File: config.mk
export PLATFORM = ihp-sg13g2
export DESIGN_NAME = shadow_reg_bank
export DESIGN_NICKNAME = d
export VERILOG_FILES = /design/src/rtl/shadow_reg_bank.sv
export SDC_FILE = /design/constraint.sdc
export NUM_CORES = 1
export LEC_CHECK = 0
export ABC_AREA = 0
export BUFFER_PORTS_ARGS = -buffer_cell sg13g2_buf_4
export CAP_MARGIN = 30
export CORE_UTILIZATION = 40
export DETAILED_ROUTE_END_ITERATION = 8
export PLACE_DENSITY = 0.6
export SYNTH_ARGS = -nofsm -noshare
export SYNTH_HDL_FRONTEND = slang
export SYNTH_SLANG_ARGS = --single-unit
File: constraint.sdc
create_clock -name clk -period 0.8 [get_ports clk]
set_input_delay 0.08 -clock clk [delete_from_list [all_inputs] [get_ports clk]]
set_output_delay 0.08 -clock clk [all_outputs]
set_load 0.01 [all_outputs]
File: src/rtl/shadow_reg_bank.sv
// Double-buffered register bank: a writable working array and a shadow array
// that only changes on commit, copied atomically or one entry per cycle.
module shadow_reg_bank #(
  parameter int              WIDTH     = 8,
  parameter int              DEPTH     = 4,
  parameter int              COPY_MODE = 0,
  parameter logic [WIDTH-1:0] RESET_VAL = '0,
  parameter int              CNT_W     = 8,
  localparam int             ADDR_W    = (DEPTH > 1) ? $clog2(DEPTH) : 1
) (
  input  logic              clk,
  input  logic              reset_n,
  input  logic              wr_en,
  input  logic [ADDR_W-1:0] wr_addr,
  input  logic [WIDTH-1:0]  wr_data,
  output logic              wr_ready,
  input  logic              clr,
  input  logic              commit_req,
  output logic              busy,
  output logic              commit_ack,
  input  logic [ADDR_W-1:0] rd_addr,
  output logic [WIDTH-1:0]  rd_data,
  output logic [CNT_W-1:0]  commit_cnt
);

  localparam logic [ADDR_W:0]   DEPTH_E  = (ADDR_W + 1)'(DEPTH);
  localparam logic [ADDR_W-1:0] LAST_IDX = ADDR_W'(DEPTH - 1);

  typedef enum logic {IDLE, COPY} state_t;

  state_t            state, state_nxt;
  logic [ADDR_W-1:0] idx, idx_nxt;
  logic              commit_go;
  logic              commit_done;
  logic              wr_in_range;
  logic              rd_in_range;

  logic [WIDTH-1:0] working [DEPTH];
  logic [WIDTH-1:0] shadow  [DEPTH];

  assign commit_go   = commit_req && (state == IDLE);
  assign wr_in_range = ({1'b0, wr_addr} < DEPTH_E);
  assign rd_in_range = ({1'b0, rd_addr} < DEPTH_E);
  assign busy        = (state == COPY);
  assign wr_ready    = (state == IDLE);

  // NOTE: every signal written here gets a default first, so no path through
  // the block leaves a value unassigned and no latch is inferred.
  always_comb begin
    state_nxt   = state;
    idx_nxt     = idx;
    commit_done = 1'b0;
    if (COPY_MODE == 0) begin
      commit_done = commit_go;
    end else begin
      case (state)
        IDLE: begin
          if (commit_go) begin
            state_nxt = COPY;
            idx_nxt   = '0;
          end
        end
        COPY: begin
          idx_nxt = idx + ADDR_W'(1);
          if (idx == LAST_IDX) begin
            state_nxt   = IDLE;
            commit_done = 1'b1;
          end
        end
        default: state_nxt = IDLE;
      endcase
    end
  end

  // NOTE: sequential state uses non-blocking assignments so every register
  // samples pre-edge values; this is what makes commit see working as it
  // stood before a same-cycle write, and a read see the old shadow entry.
  always_ff @(posedge clk or negedge reset_n) begin
    if (!reset_n) begin
      state <= IDLE;
      idx   <= '0;
    end else begin
      state <= state_nxt;
      idx   <= idx_nxt;
    end
  end

  // NOTE: both arrays sit in the async reset because every entry must read
  // back as RESET_VAL after reset, so they build as flops rather than RAM.
  always_ff @(posedge clk or negedge reset_n) begin
    if (!reset_n) begin
      for (int i = 0; i < DEPTH; i++) working[i] <= RESET_VAL;
    end else if (wr_ready) begin
      if (clr) begin
        for (int i = 0; i < DEPTH; i++) working[i] <= RESET_VAL;
      end else if (wr_en && wr_in_range) begin
        working[wr_addr] <= wr_data;
      end
    end
  end

  // Working is frozen while copying, so the serial snapshot stays consistent.
  always_ff @(posedge clk or negedge reset_n) begin
    if (!reset_n) begin
      for (int i = 0; i < DEPTH; i++) shadow[i] <= RESET_VAL;
    end else if (COPY_MODE == 0) begin
      if (commit_go) begin
        for (int i = 0; i < DEPTH; i++) shadow[i] <= working[i];
      end
    end else if (state == COPY) begin
      shadow[idx] <= working[idx];
    end
  end

  always_ff @(posedge clk or negedge reset_n) begin
    if (!reset_n) begin
      commit_ack <= 1'b0;
      commit_cnt <= '0;
      rd_data    <= RESET_VAL;
    end else begin
      commit_ack <= commit_done;
      if (commit_done) commit_cnt <= commit_cnt + CNT_W'(1);
      rd_data <= rd_in_range ? shadow[rd_addr] : '0;
    end
  end

endmodule

Word level (Yosys, flattened, before mapping). Cells that the tools add are included. W data, S select, Z words.

$add $sub $neg: 1. Magnitude comparators: 3. Muxes and demuxes: 8. Bitwise gates (word level): 2. Reductions and logical operators: 2.

Operators with widths (number): $mux W32 (2); $bwmux W32 (1); $mux W8 (3); $bmux W8 S2 (1); $demux W8 S2 (1); $add A8 B1 Y8 const B (1); $ge A3 B3 Y1 const B (2); $not A2 Y3 (2); $lt A3 B1 Y1 const B (1); $reduce_bool A2 Y1 (1); $logic_and A1 B1 Y1 (1).

Flip-flop bits (word level): 81. Input port bits: 17. Output and inout port bits: 19. Word-level logic and storage cells: 27.

Depth between registers and ports, before layout.
Word-level depth: 8. Depth in mapped cells: 5. Gate-level depth less buffers: 3.

Worst setup path before layout. No wires, ideal clock.

Kind: register to register. Start: register commit_cnt[1]. End: register commit_cnt[7]. Setup time: 0.123 ns. Arrival time: 0.671 ns. Data required time: 0.677 ns. Path slack: 0.006 ns. Cell stages (with the launch flop): 4. Path buffers: 0. Clock period less this slack: 0.794 ns. Path through: dfrbpq_1 and4_2 nand4_1 xnor2_1.

Cells in the longest elaborated chain, start to end: 1.

RTL lines: start: declaration (RTL line 23) `output logic [CNT_W-1:0] commit_cnt`; start signal: assignment (RTL line 122) `if (commit_done) commit_cnt <= commit_cnt + CNT_W'(1);`; $add A8 B1 Y8 (RTL line 122).

Every way passes these cells. A chain may end at the register's enable or synchronous reset.

Worst setup path in the final report.
Start: input port wr_addr[1]. End: register working[15] (netlist name).

Cells in the longest elaborated chain, start to end: 8. Elaborated cells on any way between the ends: 9. Those cells by class: order compare (2); mux (5); bitwise (1); reduce/logical (1).

RTL lines: start: declaration (RTL line 14) `input logic [ADDR_W-1:0] wr_addr,`; $not A2 Y3 (not written as such) (*) (RTL line 97) `working[wr_addr] <= wr_data;`; $ge A3 B3 Y1 (not written as such) / $lt A3 B1 Y1 (equally long branches) (RTL line 97); $logic_and A1 B1 Y1 (not written as such) (RTL line 97); $mux W8 (not written as such) (RTL line 97); $demux W8 S2 (*) (RTL line 97); $bwmux W32 (*) (RTL line 97); $mux W32 (*) (RTL line 96) `end else if (wr_en && wr_in_range) begin`; $mux W32 (*) (RTL line 94) `if (clr) begin`; end signal: indexed assignment (RTL line 97); end: declaration (RTL line 38) `logic [WIDTH-1:0] working [DEPTH];`.

Every way passes the cells marked *; elsewhere a longest branch is shown, timed or not. The select of a mux whose other input is x is not followed.

==> results list <==
* Antenna violations before repair: 0
* Sequential fraction of the synthesis area: 64.2%
* Clock transition at the register clock pins on the worst setup and hold paths after CTS: 30 ps
* Worst slack on hold paths: 45.5 ps
* Setup Crit Path Kind: input pin to flop
* Maximum number of pins on one net before global-route repair: 17
* Layout cell share with drive strength beyond 1: 23.4%
- Setup TNS: 0 ps
- Worst Path Arrival: 990 ps
* Final worst slack: 22.2 ps
- TritonCTS built the clock tree.
- In this run the remaining antenna-violating nets after routing total 0.
- Required @ worst endpoint: 1010 ps
- The max-fanout violation count came to 1.
* Die footprint: 25400 um^2
- At the placement stage, the worst setup path has a slack of 0.895 ps.
- Across every metal layer, demand over resource in global routing totals 5.37%.
* Cts bufs inserted: 17
* Vias: 2077
* CP Max Fanout: 8
- Min Tclk post-route: 778 ps
- Depth of the CTS H-tree: 4
* Total DRC errors in the routed layout: 0
- Across the routed clock network, the largest skew measured is 3.56 ps.
- At the pin with the least slew margin, the transition time is 192 ps.
* Final global-route overflow total: 0
- Post-synth net total: 270
- ANT cells: 0
* Average size of a mapped cell: 24.4 um^2
* DRT Wirelength: 9670 um
* Pre-antenna DRT Iters: 4
- For the worst-skew pair, the clock arrives at the later sink with an insertion delay of 340 ps.
- In this run the static leakage power is 0.510 uW.
* Total placed instance area: 6980 um^2
- Count of final setup violators: 0
- Core Box Area: 15000 um^2
- Measured against its own limit, the worst slew margin works out to 92.3%.
- Number of top-level pins: 36
- The number of hold-slack violations in the final timing report was 0.
* Count of filler cells inserted in the layout: 799
- Synthesis produced 253 cells.
- Power per cell area: 1260 nW/um^2
- The number of global-route vias before repair was 2361.
- For this run, the number of Yosys warnings is 1.
- Final total power: 9780 uW
- Mean number of vias per cell: 5.85
* Root buf cell: buf_4
- The clock passes through at most 2 buffers.
- Compared with the post-synthesis result, the final layout area differs by 25.8%.
- Die width: 159 um
* TritonCTS sink count: 81
- Largest vdd supply drop: 12.4 mV
* Post-Layout Inst Area: 7770 um^2
* Global-route wire length before repair: 15300 um
- Static timing analysis puts the maximum clock frequency at 1290 MHz.
- The worst setup path is launched from an input pin.
- Once the floorplan was initialized, standard cells occupied 41.3% of the core.
- Routability cong.: 0.483
- Number of nets in the final layout: 359
- Port buffering added 33 buffers.
- In this run, synthesis produced a sequential element count of 81.
- Setup repair after global routing missed its margin: true
- The run finished, with violations left.
- The checks that failed: fanout limit.
- In this run the cell area of the synthesized design comes to 6180 um^2.
* Max-slew violation count: 0
- Die Height: 159 um
- Kind of capture point of the worst setup path: flop
- The first routing iteration left 79 violations.
- Per-cell routed wire length: 27.2 um
- Dividing the final minimum period by the clock period gives 97.2%.
- Row cnt: 32
- Unique masters post-synth: 23
- Taps Inserted: 0
- Number of max-capacitance violations reported: 0
* Estimated wirelength of the detail-placed design: 6770 um
* Type of the worst min-delay path: input pin to flop
-- registers in the layout, summed over array words and instances (netlist names) --
name,count
shadow,32
commit_ack,1
rd_data,8
commit_cnt,8
working,32
-- cell usage after synthesis --
cell | number | area (um^2)
a21oi_1 | 24 | 218
buf_8 | 2 | 47.2
tielo | 1 | 7.26
o21ai_1 | 8 | 72.6
nand3b_1 | 10 | 127
buf_1 | 12 | 87.1
and4_2 | 1 | 16.3
and3_1 | 1 | 12.7
xor2_1 | 2 | 29.0
nand2_1 | 27 | 196
tiehi | 1 | 7.26
dfrbpq_1 | 81 | 3970
mux4_1 | 8 | 305
nand3_1 | 11 | 99.8
nor2b_2 | 1 | 12.7
buf_2 | 5 | 45.4
xnor2_1 | 6 | 87.1
buf_4 | 1 | 14.5
nand2b_1 | 1 | 9.07
nand4_1 | 1 | 10.9
and2_1 | 1 | 9.07
nor2b_1 | 8 | 72.6
mux2_1 | 40 | 726
-- layer usage --
layer / share of wire [%] / track usage [%] / wire length [um] / vias up
Metal2: 53 / 13.0 / 5170 / 914
Metal4: 0.22 / 0 / 21 / 0
Metal5: 0 / 0 / 0 / -
Metal1: - / - / - / 1157
Metal3: 46 / 8.99 / 4480 / 6
-- worst paths after layout --
check | from | slack, ps | depth (start not counted) | to
worst max register to register | commit_cnt[2] | 50 | 3 | commit_cnt[7]
worst min register to register | commit_cnt[7] | 280 | 1 | commit_cnt[7]
max in group asynchronous | reset_n | 160 | 4 | shadow[16]
worst min-delay path | wr_en | 50 | 4 | working[28]
min in group asynchronous | reset_n | 330 | 2 | working[5]
worst max-delay path | wr_addr[1] | 20 | 6 | working[15]
-- power by group --
group	switching, uW	internal [uW]
registers	130	5890
logic	393	732
clock network	1070	1560
-- layout make-up --
type                       count  area (um^2)  share of cell area, %
tie                            2         14.5                  0.187
timing repair buffer          90         1300                   16.8
clock buffer                  17          392                   5.04
multi-input combinational    150         2010                   25.8
sequential                    81         3980                   51.1
clock inverter                15         81.6                   1.05
-- per-stage QoR --
step | instances | utilization, %
floorplan | 253 | -
global placement | 307 | 46.6
detailed placement | 307 | 46.6
CTS | 353 | 51.4
global route | 355 | 51.9
finish | 355 | 51.9
-- logic make-up after synthesis --
logic type                synth area share (%)
other                                    0.235
muxes                                     16.7
AOI/OAI and AO/OA                         4.70
xor gates and xnor gates                  1.88
DFF                                       64.2
buffers and inverters                     3.14
and+or+nand+nor                           9.16
-- critical path, cell delays in order --
cell and delay [ps]:
dlygate4sd3_1 370, buf_8 80, nand3b_1 110, buf_8 130, mux2_1 140, nor2b_1 90
-- cell usage in the layout (no fill, tap or decap), drive strengths merged --
cell type | netlist | layout
a21oi | 24 | 24
and2 | 1 | 1
and3 | 1 | 1
and4 | 1 | 1
buf | 20 | 93
dfrbpq | 81 | 81
dlygate4sd3 | 0 | 14
inv | 0 | 15
mux2 | 40 | 40
mux4 | 8 | 8
nand2 | 27 | 27
nand2b | 1 | 1
nand3 | 11 | 11
nand3b | 10 | 10
nand4 | 1 | 1
nor2b | 9 | 9
o21ai | 8 | 8
tiehi | 1 | 1
tielo | 1 | 1
xnor2 | 6 | 6
xor2 | 2 | 2
-- what timing repair did --
item / in CTS / in global routing
setup buffers: 0 / 2
hold endpoints to repair: 40 / 0
gates cloned: 0 / 0
gates resized for setup: 4 / 10
hold buffers: 14 / 0
pin swaps: 0 / 1
endpoints found under the setup margin: 3 / 10
(Power assumes the default switching activity.)
